This design was run with a modified .lib file in place of the original IHP SG13G2 PDK's. Gate delays, capacitances and power were changed (see the excerpt below), so these are not the results of the original IHP SG13G2. The PDK's .lef, .gds and wire RC files are unchanged.

## src/rtl/temp_bcd_convert.sv

```systemverilog
// Sequential temperature-to-BCD converter.
// Takes a 13-bit two's complement sensor reading (0.0625 C/LSB) and produces the sign, three
// integer BCD digits and a truncated tenths digit. Conversion latency is fixed at 12 cycles
// after the capture edge. Outputs change only in the DONE state.
module temp_bcd_convert (
  input  logic        system_clk,
  input  logic        rst,
  input  logic [15:0] raw_data,
  input  logic        data_valid,
  output logic        sign,
  output logic [3:0]  bcd_hundreds,
  output logic [3:0]  bcd_tens,
  output logic [3:0]  bcd_ones,
  output logic [3:0]  bcd_tenths,
  output logic        busy,
  output logic        done
);

  typedef enum logic [2:0] {
    StIdle,
    StLoad,
    StConv,
    StFrac,
    StDone
  } state_t;

  state_t      state_q;
  logic        valid_d;
  logic [12:0] word_q;
  logic        sign_q;
  logic [8:0]  int_sr_q;
  logic [11:0] bcd_q;
  logic [3:0]  frac_q;
  logic [3:0]  tenths_q;
  logic [3:0]  cnt_q;

  logic [12:0] mag;
  logic [11:0] bcd_adj;
  logic [7:0]  frac_x10;
  logic        start;

  // Low three bits of the sensor word carry no temperature information.
  logic unused_raw_lsbs;
  assign unused_raw_lsbs = ^raw_data[2:0];

  assign start = !valid_d && data_valid;

  // Magnitude of the captured word; -4096 maps to 13'h1000, which still fits.
  always_comb begin
    mag = word_q;
    if (word_q[12]) begin
      mag = 13'd0 - word_q;
    end
  end

  // Double-dabble correction: add 3 to every nibble that is 5 or more before the shift.
  always_comb begin
    bcd_adj = bcd_q;
    if (bcd_q[3:0] >= 4'd5)   bcd_adj[3:0]   = bcd_q[3:0] + 4'd3;
    if (bcd_q[7:4] >= 4'd5)   bcd_adj[7:4]   = bcd_q[7:4] + 4'd3;
    if (bcd_q[11:8] >= 4'd5)  bcd_adj[11:8]  = bcd_q[11:8] + 4'd3;
  end

  // frac * 10 as shift-and-add; upper nibble is the truncated tenths digit.
  always_comb begin
    frac_x10 = ({4'd0, frac_q} << 3) + ({4'd0, frac_q} << 1);
  end

  // Edge detector history for data_valid; tracks the input even while busy.
  always_ff @(posedge system_clk or posedge rst) begin
    if (rst) begin
      valid_d <= 1'b0;
    end else begin
      valid_d <= data_valid;
    end
  end

  // Conversion FSM with registered outputs.
  always_ff @(posedge system_clk or posedge rst) begin
    if (rst) begin
      state_q      <= StIdle;
      word_q       <= '0;
      sign_q       <= 1'b0;
      int_sr_q     <= '0;
      bcd_q        <= '0;
      frac_q       <= '0;
      tenths_q     <= '0;
      cnt_q        <= '0;
      sign         <= 1'b0;
      bcd_hundreds <= '0;
      bcd_tens     <= '0;
      bcd_ones     <= '0;
      bcd_tenths   <= '0;
      busy         <= 1'b0;
      done         <= 1'b0;
    end else begin
      done <= 1'b0;
      unique case (state_q)
        StIdle: begin
          if (start) begin
            word_q  <= raw_data[15:3];
            busy    <= 1'b1;
            state_q <= StLoad;
          end
        end
        StLoad: begin
          sign_q   <= word_q[12];
          int_sr_q <= mag[12:4];
          frac_q   <= mag[3:0];
          bcd_q    <= '0;
          cnt_q    <= '0;
          state_q  <= StConv;
        end
        StConv: begin
          bcd_q    <= {bcd_adj[10:0], int_sr_q[8]};
          int_sr_q <= {int_sr_q[7:0], 1'b0};
          cnt_q    <= cnt_q + 4'd1;
          if (cnt_q == 4'd8) begin
            state_q <= StFrac;
          end
        end
        StFrac: begin
          tenths_q <= frac_x10[7:4];
          state_q  <= StDone;
        end
        StDone: begin
          sign         <= sign_q;
          bcd_hundreds <= bcd_q[11:8];
          bcd_tens     <= bcd_q[7:4];
          bcd_ones     <= bcd_q[3:0];
          bcd_tenths   <= tenths_q;
          done         <= 1'b1;
          busy         <= 1'b0;
          state_q      <= StIdle;
        end
        default: begin
          state_q <= StIdle;
        end
      endcase
    end
  end

endmodule
```

## config.mk

```make
export PLATFORM = ihp-sg13g2
export DESIGN_NAME = temp_bcd_convert
export DESIGN_NICKNAME = d
export VERILOG_FILES = /design/src/rtl/temp_bcd_convert.sv
export SDC_FILE = /design/constraint.sdc
export NUM_CORES = 1
export LEC_CHECK = 0
export BUFFER_PORTS_ARGS = -buffer_cell sg13g2_buf_4
export CORE_MARGIN = 22
export CORE_UTILIZATION = 55
export DETAILED_ROUTE_END_ITERATION = 8
export GPL_TIMING_DRIVEN = 0
export HOLD_SLACK_MARGIN = 0.15
export LIB_FILES = /design/modified/sg13g2_stdcell_typ_1p20V_25C.lib
export PLACE_DENSITY = 0.78
export SYNTH_ARGS = -nofsm -noshare
export SYNTH_HDL_FRONTEND = slang
export SYNTH_SLANG_ARGS = --single-unit
```

## constraint.sdc

```tcl
create_clock -name system_clk -period 1.9 [get_ports system_clk]
set_input_delay 0.285 -clock system_clk [delete_from_list [all_inputs] [get_ports system_clk]]
set_output_delay 0.285 -clock system_clk [all_outputs]
set_load 0.01 [all_outputs]
```

## ihp-sg13g2_excerpts/config.mk

```make
# Some lines of ihp-sg13g2/config.mk
# A value set with ?= is a default, which the design's own settings replace.
export DONT_USE_CELLS += \
sg13g2_lgcp_1 \
sg13g2_sighold \
sg13g2_slgcp_1 \
sg13g2_dfrbp_2
export IO_PLACER_V ?= Metal2
export IO_PLACER_H ?= Metal3
export MIN_ROUTING_LAYER    ?= Metal2
export MAX_ROUTING_LAYER    ?= Metal5
```

## ihp-sg13g2_excerpts/tech.lef

```lef
# Some lines of ihp-sg13g2/lef/sg13g2_tech.lef
LAYER Metal1
  TYPE ROUTING ;
  DIRECTION HORIZONTAL ;
  PITCH 0.42 ;
  WIDTH 0.16 ;
END Metal1
LAYER Metal2
  TYPE ROUTING ;
  DIRECTION VERTICAL ;
  PITCH 0.48 ;
  WIDTH 0.20 ;
END Metal2
LAYER Metal3
  TYPE ROUTING ;
  DIRECTION HORIZONTAL ;
  PITCH 0.42 ;
  WIDTH 0.20 ;
END Metal3
LAYER Metal4
  TYPE ROUTING ;
  DIRECTION VERTICAL ;
  PITCH 0.48 ;
  WIDTH 0.20 ;
END Metal4
LAYER Metal5
  TYPE ROUTING ;
  DIRECTION HORIZONTAL ;
  PITCH 0.42 ;
  WIDTH 0.20 ;
END Metal5
# Some lines of ihp-sg13g2/lef/sg13g2_stdcell.lef
SITE CoreSite
  CLASS CORE ;
  SIZE 0.48 BY 3.78 ;
END CoreSite
```

## ihp-sg13g2_excerpts/setRC.tcl

```tcl
# Some lines of ihp-sg13g2/setRC.tcl
# Resistance in kohm and capacitance in pF, per um of wire. Final timing uses extracted values instead.
set_layer_rc -layer Metal2 -resistance 2.53519E-03 -capacitance 1.69121E-04
set_layer_rc -layer Metal3 -resistance 1.54329E-03 -capacitance 1.82832E-04
set_layer_rc -layer Metal4 -resistance 6.31424E-04 -capacitance 1.66454E-04
set_layer_rc -layer Metal5 -resistance 6.84051E-04 -capacitance 8.57431E-05
set_wire_rc -signal -resistance 2.07259E-03 -capacitance 1.73072E-04
set_wire_rc -clock -resistance 2.48603E-03 -capacitance 1.44812E-04
```

## ihp-sg13g2_excerpts/modified/cells.lib

```liberty
/* modified .lib (not the original values) */
/* An excerpt, not the whole library; the values are the modified ones that the flow read. Cells:
   for some kinds of gate, the type with the most total area after synthesis of run 1. It also
   covers part of the worst setup path after layout of run 1. Some of that path's arcs have their
   delay table, with only the index points near the path's slews and loads. Where several tables fit
   an arc's edges, the slowest sets its delay; tables that set no delay on this path are left out.
   Further tables are examples, with their first few index points only. Other cells, attributes and
   tables are omitted. */
/* /design/modified/sg13g2_stdcell_typ_1p20V_25C.lib (modified) */
library (sg13g2_stdcell_typ_1p20V_25C) {
  delay_model : table_lookup;
  capacitive_load_unit (1,pf);
  leakage_power_unit : "1pW";
  time_unit : "1ns";
  voltage_unit : "1V";
  nom_voltage : 1.2;
  power_lut_template (POWER_7x7ds1) {
    variable_1 : input_transition_time;
    variable_2 : total_output_net_capacitance;
  }
  lu_table_template (TIMING_DELAY_7x7ds1) {
    variable_1 : input_net_transition;
    variable_2 : total_output_net_capacitance;
  }
  power_lut_template (passive_POWER_7x1ds1) {
    variable_1 : input_transition_time;
  }
  cell (sg13g2_a21oi_1) {
    area : 9.072;
    cell_leakage_power : 96.1607;
    pin (Y) {
      direction : "output";
      function : "!((A1*A2)+B1)";
      max_capacitance : 0.3;
      timing () {
        related_pin : "A1";
        timing_sense : negative_unate;
        timing_type : combinational;
        cell_rise (TIMING_DELAY_7x7ds1) {
          index_1 ("0.0186, 0.0966, 0.174");
          index_2 ("0.001, 0.0234");
          values ( \
            "0.0389355, 0.148323", \
            "0.0602977, 0.175264", \
            "0.0719914, 0.197915" \
          );
        }
      }
    }
    pin (A1) {
      direction : "input";
      capacitance : 0.00316462;
    }
    pin (A2) {
      direction : "input";
      capacitance : 0.00320196;
    }
    pin (B1) {
      direction : "input";
      capacitance : 0.0030222;
    }
  }
  cell (sg13g2_and2_1) {
    area : 9.072;
    pin (X) {
      direction : "output";
      function : "(A*B)";
      max_capacitance : 0.3;
      timing () {
        related_pin : "B";
        timing_sense : positive_unate;
        timing_type : combinational;
        cell_rise (TIMING_DELAY_7x7ds1) {
          index_1 ("0.0966, 0.174, 0.3294");
          index_2 ("0.001, 0.0234");
          values ( \
            "0.100764, 0.1697", \
            "0.121631, 0.191753", \
            "0.151731, 0.224352" \
          );
        }
      }
    }
    pin (A) {
      direction : "input";
      capacitance : 0.00256799;
    }
    pin (B) {
      direction : "input";
      capacitance : 0.00256148;
    }
  }
  cell (sg13g2_and4_1) {
    area : 14.5152;
    cell_leakage_power : 74.4354;
    pin (X) {
      direction : "output";
      function : "(A*B*C*D)";
      max_capacitance : 0.3;
    }
    pin (A) {
      direction : "input";
      capacitance : 0.00239347;
    }
    pin (B) {
      direction : "input";
      capacitance : 0.00252075;
    }
    pin (C) {
      direction : "input";
      capacitance : 0.0025161;
    }
    pin (D) {
      direction : "input";
      capacitance : 0.00252414;
    }
  }
  cell (sg13g2_buf_1) {
    area : 7.2576;
    pin (X) {
      direction : "output";
      function : "A";
      max_capacitance : 0.3;
      timing () {
        related_pin : "A";
        timing_sense : positive_unate;
        timing_type : combinational;
        cell_rise (TIMING_DELAY_7x7ds1) {
          index_1 ("0.0186, 0.0966, 0.174");
          index_2 ("0.039, 0.0648, 0.108, 0.18");
          values ( \
            "0.14618, 0.212353, 0.322891, 0.507121", \
            "0.177445, 0.243515, 0.354222, 0.538362", \
            "0.197196, 0.263377, 0.373936, 0.558354" \
          );
        }
      }
    }
    pin (A) {
      direction : "input";
      capacitance : 0.00215022;
    }
  }
  cell (sg13g2_buf_4) {
    area : 14.5152;
    pin (X) {
      direction : "output";
      function : "A";
      max_capacitance : 1.2;
      timing () {
        related_pin : "A";
        timing_sense : positive_unate;
        timing_type : combinational;
        cell_fall (TIMING_DELAY_7x7ds1) {
          index_1 ("0.0186, 0.0966");
          index_2 ("0.001, 0.0936, 0.156");
          values ( \
            "0.057449, 0.116514, 0.149094", \
            "0.0918575, 0.151851, 0.184575" \
          );
        }
      }
    }
    pin (A) {
      direction : "input";
      capacitance : 0.00351704;
    }
  }
  cell (sg13g2_buf_8) {
    area : 23.5872;
    cell_leakage_power : 387.906;
    pin (X) {
      direction : "output";
      function : "A";
      max_capacitance : 2.4;
      timing () {
        related_pin : "A";
        timing_sense : positive_unate;
        timing_type : combinational;
        cell_rise (TIMING_DELAY_7x7ds1) {
          index_1 ("0.0186, 0.0966, 0.174, 0.3294, 0.6408");
          index_2 ("0.001, 0.1872, 0.312");
          values ( \
            "0.0514008, 0.118414, 0.158772", \
            "0.0861842, 0.154279, 0.1945", \
            "0.108814, 0.178716, 0.21885", \
            "0.141536, 0.215544, 0.255353", \
            "0.186653, 0.269452, 0.308615" \
          );
        }
      }
    }
    pin (A) {
      direction : "input";
      capacitance : 0.00813749;
    }
  }
  cell (sg13g2_dfrbpq_1) {
    area : 48.9888;
    cell_leakage_power : 311.415;
    pin (Q) {
      direction : "output";
      function : "IQ";
      max_capacitance : 0.3;
      timing () {
        related_pin : "CLK";
        timing_sense : non_unate;
        timing_type : rising_edge;
        cell_fall (TIMING_DELAY_7x7ds1) {
          index_1 ("0.0186, 0.0966, 0.174");
          index_2 ("0.001, 0.0234");
          values ( \
            "0.135771, 0.184024", \
            "0.168867, 0.217231", \
            "0.191116, 0.239454" \
          );
        }
      }
    }
    pin (CLK) {
      direction : "input";
      capacitance : 0.0025758;
      internal_power () {
        rise_power (passive_POWER_7x1ds1) {
          index_1 ("0.0186, 0.0966, 0.174");
          values ( \
            "0.0178958, 0.01727, 0.0173128" \
          );
        }
      }
    }
    pin (D) {
      direction : "input";
      capacitance : 0.00132025;
    }
    pin (RESET_B) {
      direction : "input";
      capacitance : 0.00473059;
    }
    ff (IQ,IQN) {
      clear : "RESET_B'";
      clocked_on : "CLK";
      next_state : "D";
    }
  }
  cell (sg13g2_inv_1) {
    area : 5.4432;
    cell_leakage_power : 43.4722;
    pin (Y) {
      direction : "output";
      function : "!(A)";
      max_capacitance : 0.3;
      timing () {
        related_pin : "A";
        timing_sense : negative_unate;
        timing_type : combinational;
        cell_rise (TIMING_DELAY_7x7ds1) {
          index_1 ("0.0186, 0.0966");
          index_2 ("0.001, 0.0234");
          values ( \
            "0.0240607, 0.0993294", \
            "0.0466051, 0.149033" \
          );
        }
      }
    }
    pin (A) {
      direction : "input";
      capacitance : 0.00338359;
    }
  }
  cell (sg13g2_mux2_1) {
    area : 18.144;
    cell_leakage_power : 155.194;
    pin (X) {
      direction : "output";
      function : "(!S*A0)+(S*A1)";
      max_capacitance : 0.3;
      timing () {
        related_pin : "S";
        timing_sense : negative_unate;
        timing_type : combinational;
        when : "(A0 * !A1)";
        cell_fall (TIMING_DELAY_7x7ds1) {
          index_1 ("0.174, 0.3294, 0.6408");
          index_2 ("0.001, 0.0234");
          values ( \
            "0.177805, 0.238421", \
            "0.205879, 0.266582", \
            "0.246944, 0.307668" \
          );
        }
      }
      internal_power () {
        related_pin : "S";
        rise_power (POWER_7x7ds1) {
          index_1 ("0.0186, 0.0966");
          index_2 ("0.001, 0.0234");
          values ( \
            "0.0108921, 0.0113488", \
            "0.0107825, 0.0112161" \
          );
        }
      }
    }
    pin (A0) {
      direction : "input";
      capacitance : 0.00375374;
    }
    pin (A1) {
      direction : "input";
      capacitance : 0.00389422;
    }
    pin (S) {
      direction : "input";
      capacitance : 0.00681792;
    }
  }
  cell (sg13g2_nand2_1) {
    area : 7.2576;
    cell_leakage_power : 61.7467;
    pin (Y) {
      direction : "output";
      function : "!(A*B)";
      max_capacitance : 0.3;
      timing () {
        related_pin : "A";
        timing_sense : negative_unate;
        timing_type : combinational;
        cell_rise (TIMING_DELAY_7x7ds1) {
          index_1 ("0.0186, 0.0966");
          index_2 ("0.001, 0.0234");
          values ( \
            "0.0256713, 0.0981521", \
            "0.0493873, 0.14635" \
          );
        }
      }
    }
    pin (A) {
      direction : "input";
      capacitance : 0.00375171;
    }
    pin (B) {
      direction : "input";
      capacitance : 0.00387156;
    }
  }
  cell (sg13g2_nor2_1) {
    area : 7.2576;
    pin (Y) {
      direction : "output";
      function : "!(A+B)";
      max_capacitance : 0.3;
      timing () {
        related_pin : "B";
        timing_sense : negative_unate;
        timing_type : combinational;
        cell_rise (TIMING_DELAY_7x7ds1) {
          index_1 ("0.0186, 0.0966, 0.174");
          index_2 ("0.001, 0.0234, 0.039");
          values ( \
            "0.0326082, 0.154453, 0.237339", \
            "0.0536528, 0.186933, 0.269911", \
            "0.0650203, 0.217533, 0.301695" \
          );
        }
      }
    }
    pin (A) {
      direction : "input";
      capacitance : 0.00310149;
    }
    pin (B) {
      direction : "input";
      capacitance : 0.00297744;
    }
  }
  cell (sg13g2_nor4_1) {
    area : 10.8864;
    cell_leakage_power : 70.8309;
    pin (Y) {
      direction : "output";
      function : "!(A+B+C+D)";
      max_capacitance : 0.3;
    }
    pin (A) {
      direction : "input";
      capacitance : 0.00304648;
    }
    pin (B) {
      direction : "input";
      capacitance : 0.00306306;
    }
    pin (C) {
      direction : "input";
      capacitance : 0.00303178;
    }
    pin (D) {
      direction : "input";
      capacitance : 0.00288924;
    }
  }
  cell (sg13g2_o21ai_1) {
    area : 9.072;
    cell_leakage_power : 111.443;
    pin (Y) {
      direction : "output";
      function : "!((A1+A2)*B1)";
      max_capacitance : 0.3;
      timing () {
        related_pin : "A1";
        timing_sense : negative_unate;
        timing_type : combinational;
        cell_rise (TIMING_DELAY_7x7ds1) {
          index_1 ("0.0186, 0.0966");
          index_2 ("0.001, 0.0234, 0.039");
          values ( \
            "0.0614942, 0.205737, 0.304505", \
            "0.0877204, 0.235549, 0.334578" \
          );
        }
      }
      internal_power () {
        related_pin : "B1";
        rise_power (POWER_7x7ds1) {
          index_1 ("0.0186, 0.0966, 0.174");
          index_2 ("0.001, 0.0234, 0.039");
          values ( \
            "0.00269278, 0.00350936, 0.00349724", \
            "0.00244892, 0.00313407, 0.00319603", \
            "0.00268468, 0.00290406, 0.00312087" \
          );
        }
      }
    }
    pin (A1) {
      direction : "input";
      capacitance : 0.00431558;
    }
    pin (A2) {
      direction : "input";
      capacitance : 0.00427597;
    }
    pin (B1) {
      direction : "input";
      capacitance : 0.00410833;
    }
  }
  cell (sg13g2_or2_1) {
    area : 9.072;
    cell_leakage_power : 66.6391;
    pin (X) {
      direction : "output";
      function : "(A+B)";
      max_capacitance : 0.3;
      timing () {
        related_pin : "A";
        timing_sense : positive_unate;
        timing_type : combinational;
        cell_rise (TIMING_DELAY_7x7ds1) {
          index_1 ("0.0186, 0.0966");
          index_2 ("0.001, 0.0234");
          values ( \
            "0.0620034, 0.134575", \
            "0.102883, 0.176031" \
          );
        }
      }
    }
    pin (A) {
      direction : "input";
      capacitance : 0.00323406;
    }
    pin (B) {
      direction : "input";
      capacitance : 0.00300923;
    }
  }
  cell (sg13g2_xor2_1) {
    area : 14.5152;
    cell_leakage_power : 90.5603;
    pin (X) {
      direction : "output";
      function : "(A^B)";
      max_capacitance : 0.3;
      timing () {
        related_pin : "A";
        timing_sense : non_unate;
        timing_type : combinational;
        cell_rise (TIMING_DELAY_7x7ds1) {
          index_1 ("0.0186, 0.0966, 0.174");
          index_2 ("0.001, 0.0234, 0.039");
          values ( \
            "0.0810422, 0.26312, 0.387826", \
            "0.120529, 0.308798, 0.433909", \
            "0.144693, 0.347249, 0.473408" \
          );
        }
      }
    }
    pin (A) {
      direction : "input";
      capacitance : 0.00591763;
    }
    pin (B) {
      direction : "input";
      capacitance : 0.00528968;
    }
  }
}
```

(results with the modified .lib)
Use of the excerpt's cells after synthesis of run 1
Cells by type: dfrbpq_1 (number 70, total area 3429.2 um^2); mux2_1 (number 34, total area 616.9 um^2); o21ai_1 (number 37, total area 335.7 um^2); nand2_1 (number 26, total area 188.7 um^2); nor4_1 (number 14, total area 152.4 um^2); a21oi_1 (number 14, total area 127.0 um^2); buf_8 (number 4, total area 94.3 um^2); nor2_1 (number 12, total area 87.1 um^2); xor2_1 (number 6, total area 87.1 um^2); inv_1 (number 12, total area 65.3 um^2); buf_4 (number 4, total area 58.1 um^2); or2_1 (number 5, total area 45.4 um^2); and4_1 (number 3, total area 43.5 um^2); buf_1 (number 3, total area 21.8 um^2); and2_1 (number 2, total area 18.1 um^2); types not in the excerpt (19) (number 54, total area 629.4 um^2); all cells (number 300, total area 6000.0 um^2).

Worst setup path after layout of run 1, arc by arc
Loads are pin plus wire capacitance. Wire resistance can move a delay away from a plain table lookup.

Kind: reg-to-reg. Clock arrival at the launching flip-flop: 0.2925 ns.

Arc by arc: dfrbpq_1 (pins CLK->Q, edges rise->fall, wire delay to the input 0.0000 ns, input slew 0.0282 ns, output load 0.0044 pF, cell delay 0.1471 ns, output arrival 0.4396 ns); buf_4 (pins A->X, edges fall->fall, wire delay to the input 0.0000 ns, input slew 0.0206 ns, output load 0.0411 pF, cell delay 0.0836 ns, output arrival 0.5232 ns); nor2_1 (pins B->Y, edges fall->rise, wire delay to the input 0.0003 ns, input slew 0.0412 ns, output load 0.0119 pF, cell delay 0.0997 ns, output arrival 0.6232 ns); and2_1 (pins B->X, edges rise->rise, wire delay to the input 0.0000 ns, input slew 0.1057 ns, output load 0.0086 pF, cell delay 0.1266 ns, output arrival 0.7499 ns); buf_8 (pins A->X, edges rise->rise, wire delay to the input 0.0000 ns, input slew 0.0477 ns, output load 0.0238 pF, cell delay 0.0726 ns, output arrival 0.8225 ns); buf_1 (pins A->X, edges rise->rise, wire delay to the input 0.0002 ns, input slew 0.0240 ns, output load 0.0717 pF, cell delay 0.2304 ns, output arrival 1.0530 ns); buf_8 (pins A->X, edges rise->rise, wire delay to the input 0.0029 ns, input slew 0.2718 ns, output load 0.0250 pF, cell delay 0.1386 ns, output arrival 1.1945 ns); buf_1 (pins A->X, edges rise->rise, wire delay to the input 0.0003 ns, input slew 0.0342 ns, output load 0.0745 pF, cell delay 0.2424 ns, output arrival 1.4373 ns); mux2_1 (pins S->X, edges rise->fall, wire delay to the input 0.0010 ns, input slew 0.2820 ns, output load 0.0050 pF, cell delay 0.2081 ns, output arrival 1.6464 ns).

Arrival time: 1.6465 ns. Required time: 2.0918 ns. Path slack: 0.4454 ns.

(results with the modified .lib)
==> impl_metrics.tcl, run 1 <==
set metrics [dict create \
    status "finished, violations left" \
    violations "max-fanout violations" \
    syn_to_final_growth_pct 22.4 \
    wl_metal4_um 384 \
    max_freq_mhz 687 \
    crit_cells 8 \
    multi_input_area_um2 2290 \
    ff2ff_path_depth 8 \
    drtIter0Drc 122 \
    end_kind "flip-flop" \
    final-hold-violation-count 0 \
    place_ws_ps 419 \
    place_hpwl_mm 7.74 \
    yosysTopAreaCell "dfrbpq_1" \
    synth_comb_area_leader "simple AND/OR/NAND/NOR gates" \
    cts_setup_buffers 0 \
    port_buffers 34 \
    first_global_vias 2510 \
    maxCapViolations 0 \
    place_congestion 0.499 \
    maxSlewHeadroom 0.855 \
    irDropWorstVdd_mv 16.7 \
    antenna_found_initial 0 \
    finClkSkew_ps 4.88 \
    synthFlopType "dfrbpq_1" \
    place_inst 358 \
    r2r_start "state_q[1]$_DFFE_PP0P_" \
    powerDensity_nw_per_um2 1160 \
    crit_required_ps 2090 \
    crit_start "state_q[1]$_DFFE_PP0P_" \
    crit_fanout 8 \
    tightestPinTransition_ps 364 \
    netlist-cell-type-count 34 \
    synth_commonest_cells "dfrbpq_1, o21ai_1, mux2_1, nand2_1" \
    min_path_type "primary input to flip-flop" \
    max_stage_delay_ps 240 \
    arrival_ps 1650 \
    finalCriticalPeriod_ps 1450 \
    initial_core_util 0.564 \
    holdBufCountCts 3 \
    synthesis.area_um2 6000 \
    ff_latch_area_um2 3430 \
    final_max_slew_viol_count 0 \
    whs_path_depth 2 \
    synth_seq_cells 70 \
    syn_avg_cell_area_um2 20.0 \
    antenna_cells 0 \
    wl_per_cell_um 26.0 \
    ys_seq_area_frac 0.572 \
    layout.cells.non_filler 397 \
    wl_mm 10.3 \
    grt_setup_unrepaired "false" \
    die-area_um2 22000 \
    cts_made_buffers 17 \
    globalRoute.totalOverflow 0 \
    synth_mux_area_frac 0.106 \
    worst_setup_hold_path_clk_slew_ps 30 \
    synth_compound_area_frac 0.111 \
    synth_top_area_share 0.572 \
    nFillCells 460 \
    ctsHtreeMaxLevel 4 \
    synth.most_common_cell "dfrbpq_1" \
    syn_inst 300 \
    top_level_ports 38 \
    cts_root_buffer "buf_4" \
    path_buf_inv 5 \
    placed_cell_area_um2 6670 \
    min-delay-start "raw_data[6]" \
    slowest_stage "buf_1" \
    path_cells "buf_4 -> nor2_1 -> and2_1 -> buf_8 -> buf_1 -> buf_8 -> buf_1 -> mux2_1" \
    well_tap_count 0 \
    fp.dieW_um 148 \
    drc 0 \
    clk_latency_ps 300 \
    clkSinkCount 70 \
    drv_fanout 1 \
    setup_violations 0 \
    ctsResizeCount 0 \
    crit_type "flip-flop to flip-flop" \
    routed-wl-metal3_mm 4.24 \
    grt_pass1_wl_mm 16.4 \
    track_usage 0.0672 \
    startpoint_type "flip-flop" \
    cts_tree "done" \
    power.total_mw 8.50 \
    cts_buffer_depth 2 \
    synth_xor_area_frac 0.0242 \
    syn-num-nets 319 \
    fin_crit_sh 0.766 \
    vias 2513 \
    yosys_warnings 1 \
    cp_top_family "buffers and inverters" \
    synth-simple-area-share 0.140 \
    grt_max_degree 17 \
    postRouteAntennaNets 0 \
    drive_above_1_share 0.209 \
    synth_area_leaders "dfrbpq_1, mux2_1, o21ai_1" \
    die-height_um 148 \
    fin_area_um2 7350 \
    post-route-util 0.691 \
    setup_ws_ps 445 \
    drt-metal2-wl_mm 5.69 \
    leakage_nw 193 \
    drt_first_pass_iters 4 \
    design.core.area_um2 10600 \
    row_count 27 \
    dr.max_layer_used "Metal4" \
    viasPerCell 6.33 \
    final_nets 408 \
]
## power breakdown
| part | total, mW | internal, mW | switching, mW |
|---|---|---|---|
| clock | 1.71 | 1.33 | 0.379 |
| combinational | 1.88 | 1.10 | 0.785 |
| sequential | 4.90 | 4.55 | 0.357 |
| total | 8.50 | 6.97 | 1.52 |
## registers in the layout (all words and copies together), names as in the netlist, 3 cells and up
| signal | cells |
|---|---|
| frac_q | 4 |
| word_q | 13 |
| bcd_tens | 4 |
| bcd_tenths | 4 |
| state_q | 3 |
| tenths_q | 4 |
| cnt_q | 4 |
| bcd_ones | 4 |
| bcd_hundreds | 4 |
| int_sr_q | 9 |
| bcd_q | 12 |
## layout by cell type, fill, tap and decap left out, types with 2 or more instances in the layout
cell type | netlist | final
nor2_1 | 12 | 12
dfrbpq_1 | 70 | 70
buf_1 | 3 | 27
xnor2_1 | 4 | 4
a22oi_1 | 5 | 5
or2_1 | 5 | 5
or3_1 | 2 | 2
buf_8 | 4 | 20
and2_1 | 2 | 2
xor2_1 | 6 | 6
nand2_2 | 3 | 3
inv_1 | 12 | 12
mux2_1 | 34 | 34
a221oi_1 | 5 | 5
buf_2 | 4 | 14
and4_1 | 3 | 3
a21oi_1 | 14 | 14
nand3b_1 | 3 | 3
dlygate4sd3_1 | 0 | 12
nor2_2 | 3 | 3
o21ai_1 | 37 | 37
nand2_1 | 26 | 26
nor3_1 | 7 | 7
nand3_1 | 4 | 4
buf_4 | 4 | 39
a21o_1 | 6 | 6
nor4_1 | 14 | 14
## worst paths after layout
kind	to	slack, ps
hold / removal	word_q[3]$_DFFE_PP0P_	160
setup / recovery	sign$_DFFE_PP0P_	450
min in group asynchronous	sign$_DFFE_PP0P_	450
setup reg to reg	sign$_DFFE_PP0P_	450
max in group asynchronous	state_q[0]$_DFFE_PP0P_	1130
hold reg to reg	tenths_q[2]$_DFFE_PP0P_	270
## per-stage QoR
step                hold slack (ps)  setup TNS, ps
finish                          165              0
CTS                             150              0
floorplan                       245              0
global route                    154              0
detailed placement              264              0
global placement                254         -24490
## layout make-up
cell class / count / share of cell area
plain buffers: 15 / 0.0286
clock buffers: 27 / 0.0657
inverters: 13 / 0.00988
multi-input cells: 202 / 0.311
flip-flops and latches: 70 / 0.467
repair buffers: 70 / 0.118
## per-layer routing
layer	vias to the layer above	track usage
Metal1	1322	-
Metal2	1123	0.177
Metal3	68	0.101
Metal4	0	0
Metal5	-	0
## cell families after synthesis
kind of cell              Yosys count
and+or+nand+nor                    90
DFF                                70
buffers and inverters              28
muxes                              35
AOI/OAI and AO/OA                  67
xor gates and xnor gates           10
No activity file was read; power rests on OpenSTA's default activity.
==> run 2, diff against run 1 <==
==> constraint.sdc (replaced) <==
create_clock -name system_clk -period 1.5 [get_ports system_clk]
set_input_delay 0.225 -clock system_clk [delete_from_list [all_inputs] [get_ports system_clk]]
set_output_delay 0.225 -clock system_clk [all_outputs]
set_load 0.01 [all_outputs]
(results with the modified .lib)
==> impl_metrics.tcl, run 2 (same netlist as run 1, synthesis figures left out) <==
set metrics [dict create \
    die-height_um 148 \
    drc 0 \
    cts_root_buffer "buf_4" \
    globalRoute.totalOverflow 0 \
    place_inst 358 \
    top_register "word_q" \
    ctsHtreeMaxLevel 4 \
    place_hpwl_mm 7.35 \
    drtIter0Drc 75 \
    crit_fanout 8 \
    grt_pass1_wl_mm 16.2 \
    fin_crit_sh 0.923 \
    cts_made_buffers 17 \
    crit_required_ps 1690 \
    placed_cell_area_um2 6670 \
    grt_setup_unrepaired "false" \
    top_level_ports 38 \
    irDropWorstVdd_mv 17.1 \
    vias 2447 \
    die-area_um2 22000 \
    grt_max_degree 17 \
    maxSlewHeadroom 0.877 \
    startpoint_type "primary input" \
    slowest_stage "dlygate4sd3_1" \
    maxCapViolations 0 \
    mostFrequentLayoutCells "dfrbpq_1, buf_4, o21ai_1" \
    largest_register_ffs 13 \
    post-route-util 0.694 \
    design.core.area_um2 10600 \
    end_kind "flip-flop" \
    drive_above_1_share 0.213 \
    postRouteAntennaNets 0 \
    port_buffers 34 \
    max_stage_delay_ps 320 \
    track_usage 0.0663 \
    fp.dieW_um 148 \
    leakage_nw 187 \
    drt_first_pass_iters 4 \
    row_count 27 \
    path_cells "dlygate4sd3_1 -> buf_4 -> nor2b_1 -> nand2_2 -> nor2_2 -> buf_8 -> buf_1 -> mux2_1" \
    final_max_slew_viol_count 0 \
    cts_tree "done" \
    min_path_type "flip-flop to flip-flop" \
    setup_violations 0 \
    powerDensity_nw_per_um2 1450 \
    wl_per_cell_um 25.0 \
    first_global_vias 2567 \
    final-hold-violation-count 0 \
    status "finished, violations left" \
    clkSinkCount 70 \
    tightestPinTransition_ps 307 \
    viasPerCell 6.13 \
    antenna_cells 0 \
    syn_to_final_growth_pct 23.0 \
    layout_commonest_cell "dfrbpq_1" \
    max_freq_mhz 722 \
    place_congestion 0.496 \
    cts_buffer_depth 2 \
    fin_area_um2 7380 \
    clk_latency_ps 290 \
    top_regs "word_q (13), bcd_q (12), int_sr_q (9)" \
    initial_core_util 0.564 \
    crit_type "primary input to flip-flop" \
    final_nets 410 \
    wl_mm 9.98 \
    power.total_mw 10.7 \
    worst_setup_hold_path_clk_slew_ps 30 \
    layout.cells.non_filler 399 \
    cts_setup_buffers 0 \
    well_tap_count 0 \
    violations "max-fanout violations" \
    finalCriticalPeriod_ps 1380 \
    arrival_ps 1570 \
    antenna_found_initial 0 \
    finClkSkew_ps 4.28 \
    finalSetupTns_ps 0 \
    drv_fanout 1 \
]
[run 2: routing by layer]
layer   global-route usage  routed length (um)  up-vias
Metal5                   0                   0        -
Metal4                   0                 159        0
Metal3               0.104                4270       28
Metal2               0.169                5550     1097
Metal1                   -                   -     1322
[run 2: stage by stage]
stage,hold WS [ps],worst slack [ps]
2_1_floorplan,245,442
3_3_place_gp,253,126
3_5_place_dp,258,36.1
4_1_cts,266,33.0
5_1_grt,274,66.1
6_report,265,115
[run 2: where the power goes]
part	switching, mW	internal [mW]
Combinational	0.975	1.39
Clock	0.481	1.68
Sequential	0.443	5.76
Total	1.90	8.84
[run 2: cell type report]
class,count,area (um^2)
buffer,15,210
fill,480,3250
multi-input combinational,202,2290
sequential,70,3430
timing repair buffer,72,898
inverter,13,74.4
clock buffer,27,483
[run 2: worst paths after layout]
| kind | cells past startpoint | slack (ps) | end | start |
|---|---|---|---|---|
| max | 8 | 120 | word_q[1]$_DFFE_PP0P_ | data_valid |
| min | 2 | 270 | busy$_DFFE_PP0P_ | busy$_DFFE_PP0P_ |
| max reg2reg | 8 | 160 | sign$_DFFE_PP0P_ | state_q[1]$_DFFE_PP0P_ |
| min reg2reg | 2 | 270 | busy$_DFFE_PP0P_ | busy$_DFFE_PP0P_ |
| max in group asynchronous | 5 | 790 | int_sr_q[5]$_DFFE_PP0P_ | rst |
| min in group asynchronous | 3 | 280 | bcd_tenths[2]$_DFFE_PP0P_ | rst |
[run 2: repair_timing]
item / CTS / global route
setup endpoints to repair: 0 / 7
endpoints found under the hold margin: 14 / 0
gates resized for setup: 0 / 1
hold buffers: 14 / 0
[run 2: critical path, delay by kind of cell]
kind                   cells  cell delay, ps
buffers and inverters      4             730
and+or+nand+nor            3             410
muxes                      1             200
==> run 3, diff against run 2 <==
--- a/config.mk
+++ b/config.mk
@@ -13,6 +13,7 @@
 export HOLD_SLACK_MARGIN = 0.15
 export LIB_FILES = /design/modified/sg13g2_stdcell_typ_1p20V_25C.lib
 export PLACE_DENSITY = 0.78
+export REMOVE_ABC_BUFFERS = 1
 export SYNTH_ARGS = -nofsm -noshare
 export SYNTH_HDL_FRONTEND = slang
 export SYNTH_SLANG_ARGS = --single-unit
(results with the modified .lib)
==> impl_metrics.tcl, run 3 (same netlist as run 1, synthesis figures left out) <==
set metrics [dict create \
    wl_per_cell_um 24.9 \
    grt_setup_unrepaired "false" \
    drive_above_1_share 0.187 \
    vias 2485 \
    cts_buffer_depth 2 \
    setup_violations 0 \
    ctsHtreeMaxLevel 4 \
    finClkSkew_ps 4.01 \
    largest_register_ffs 13 \
    post-route-util 0.679 \
    clkSinkCount 70 \
    drc 0 \
    crit_type "flip-flop to flip-flop" \
    well_tap_count 0 \
    crit_required_ps 1690 \
    initial_core_util 0.564 \
    min_path_type "flip-flop to flip-flop" \
    cts_root_buffer "buf_4" \
    drv_fanout 1 \
    place_congestion 0.489 \
    path_cells "inv_2 -> buf_1 -> buf_2 -> mux2_2 -> buf_1 -> buf_1 -> a221oi_1 -> o21ai_1" \
    irDropWorstVdd_mv 12.5 \
    slowest_stage "dfrbpq_1" \
    finalSetupTns_ps 0 \
    syn_to_final_growth_pct 20.4 \
    fp.dieW_um 148 \
    maxCapViolations 0 \
    drtIter0Drc 132 \
    top_regs "word_q (13), bcd_q (12), int_sr_q (9)" \
    arrival_ps 1590 \
    die-height_um 148 \
    antenna_cells 0 \
    first_global_vias 2477 \
    layout_commonest_cell "dfrbpq_1" \
    grt_max_degree 17 \
    whs_path_depth 2 \
    die-area_um2 22000 \
    final-hold-violation-count 0 \
    ff2ff_path_depth 8 \
    port_buffers 34 \
    wl_mm 9.74 \
    max_freq_mhz 714 \
    final_max_slew_viol_count 0 \
    maxSlewHeadroom 0.876 \
    grt_pass1_wl_mm 15.8 \
    startpoint_type "flip-flop" \
    critPathMostFrequentCell "buf_1" \
    crit_fanout 8 \
    fin_crit_sh 0.934 \
    design.core.area_um2 10600 \
    top_register "word_q" \
    postRouteAntennaNets 0 \
    cts_tree "done" \
    row_count 27 \
    globalRoute.totalOverflow 0 \
    max_stage_delay_ps 220 \
    final_nets 402 \
    cts_made_buffers 17 \
    layout.cells.non_filler 391 \
    powerDensity_nw_per_um2 1460 \
    place_inst 350 \
    track_usage 0.0642 \
    antenna_found_initial 0 \
    finalCriticalPeriod_ps 1400 \
    mostFrequentLayoutCells "dfrbpq_1, o21ai_1, buf_4" \
    worst_setup_hold_path_clk_slew_ps 30 \
    clk_latency_ps 300 \
    tightestPinTransition_ps 310 \
    violations "max-fanout violations" \
    status "finished, violations left" \
    end_kind "flip-flop" \
    place_hpwl_mm 7.21 \
    top_level_ports 38 \
    drt_first_pass_iters 4 \
    leakage_nw 200 \
    viasPerCell 6.36 \
    power.total_mw 10.5 \
]
[run 3: cell types whose count changed in the layout (fill, tap and decap cells not counted)]
cell / previous run / this run
buf_2: 15 / 12
buf_4: 39 / 35
buf_8: 20 / 16
inv_2: 2 / 1
inv_1: 11 / 12
buf_1: 26 / 29
[run 3: path summary, 6_finish.rpt]
kind                                        startpoint                   endpoint  slack (ps)
worst max-delay path            state_q[1]$_DFFE_PP0P_    int_sr_q[7]$_DFFE_PP0P_         100
worst min-delay path                  busy$_DFFE_PP0P_           busy$_DFFE_PP0P_         260
worst max register to register  state_q[1]$_DFFE_PP0P_    int_sr_q[7]$_DFFE_PP0P_         100
worst min register to register        busy$_DFFE_PP0P_           busy$_DFFE_PP0P_         260
max in group asynchronous                          rst  bcd_tenths[2]$_DFFE_PP0P_         820
min in group asynchronous                          rst       bcd_q[9]$_DFFE_PP0P_         400
[run 3: worst max-delay path, delay by kind of cell, from the launching register on]
kind	cells	cell delay [ps]
DFF	1	220
AOI/OAI and AO/OA	2	220
muxes	1	180
buffers and inverters	5	660
[run 3: layout make-up]
cell class | instances | area [um^2]
Timing Repair Buffer | 79 | 951
Fill cell | 455 | 3410
Multi-Input combinational cell | 202 | 2290
Clock buffer | 27 | 483
Inverter | 13 | 72.6
Sequential cell | 70 | 3430
[run 3: power breakdown]
| group | internal (mW) | switching, mW | total, mW |
|---|---|---|---|
| clock network | 1.69 | 0.487 | 2.17 |
| registers | 5.76 | 0.478 | 6.24 |
| logic | 1.22 | 0.921 | 2.14 |
[run 3: per-layer routing]
metal | wire, um | GRT usage | up-vias
Metal5 | 0 | 0 | -
Metal4 | 285 | 0.000424 | 0
Metal3 | 4210 | 0.0970 | 57
Metal2 | 5250 | 0.168 | 1121
Metal1 | - | - | 1307
[run 3: repair_timing]
| action | in CTS | in global routing |
|---|---|---|
| hold buffers | 14 | 0 |
| hold endpoints to repair | 14 | 0 |
| gates resized for setup | 0 | 2 |
| endpoints found under the setup margin | 0 | 7 |
| setup buffers | 0 | 0 |
[run 3: stage by stage]
stage / hold slack (ps) / instance area, um^2 / setup slack (ps)
6_report: 265 / 7220 / 98.7
5_1_grt: 277 / 7220 / 2.13
4_1_cts: 267 / 7220 / 14.5
3_5_place_dp: 259 / 6510 / 32.2
3_3_place_gp: 253 / 6280 / -725
2_1_floorplan: 245 / 5790 / -205
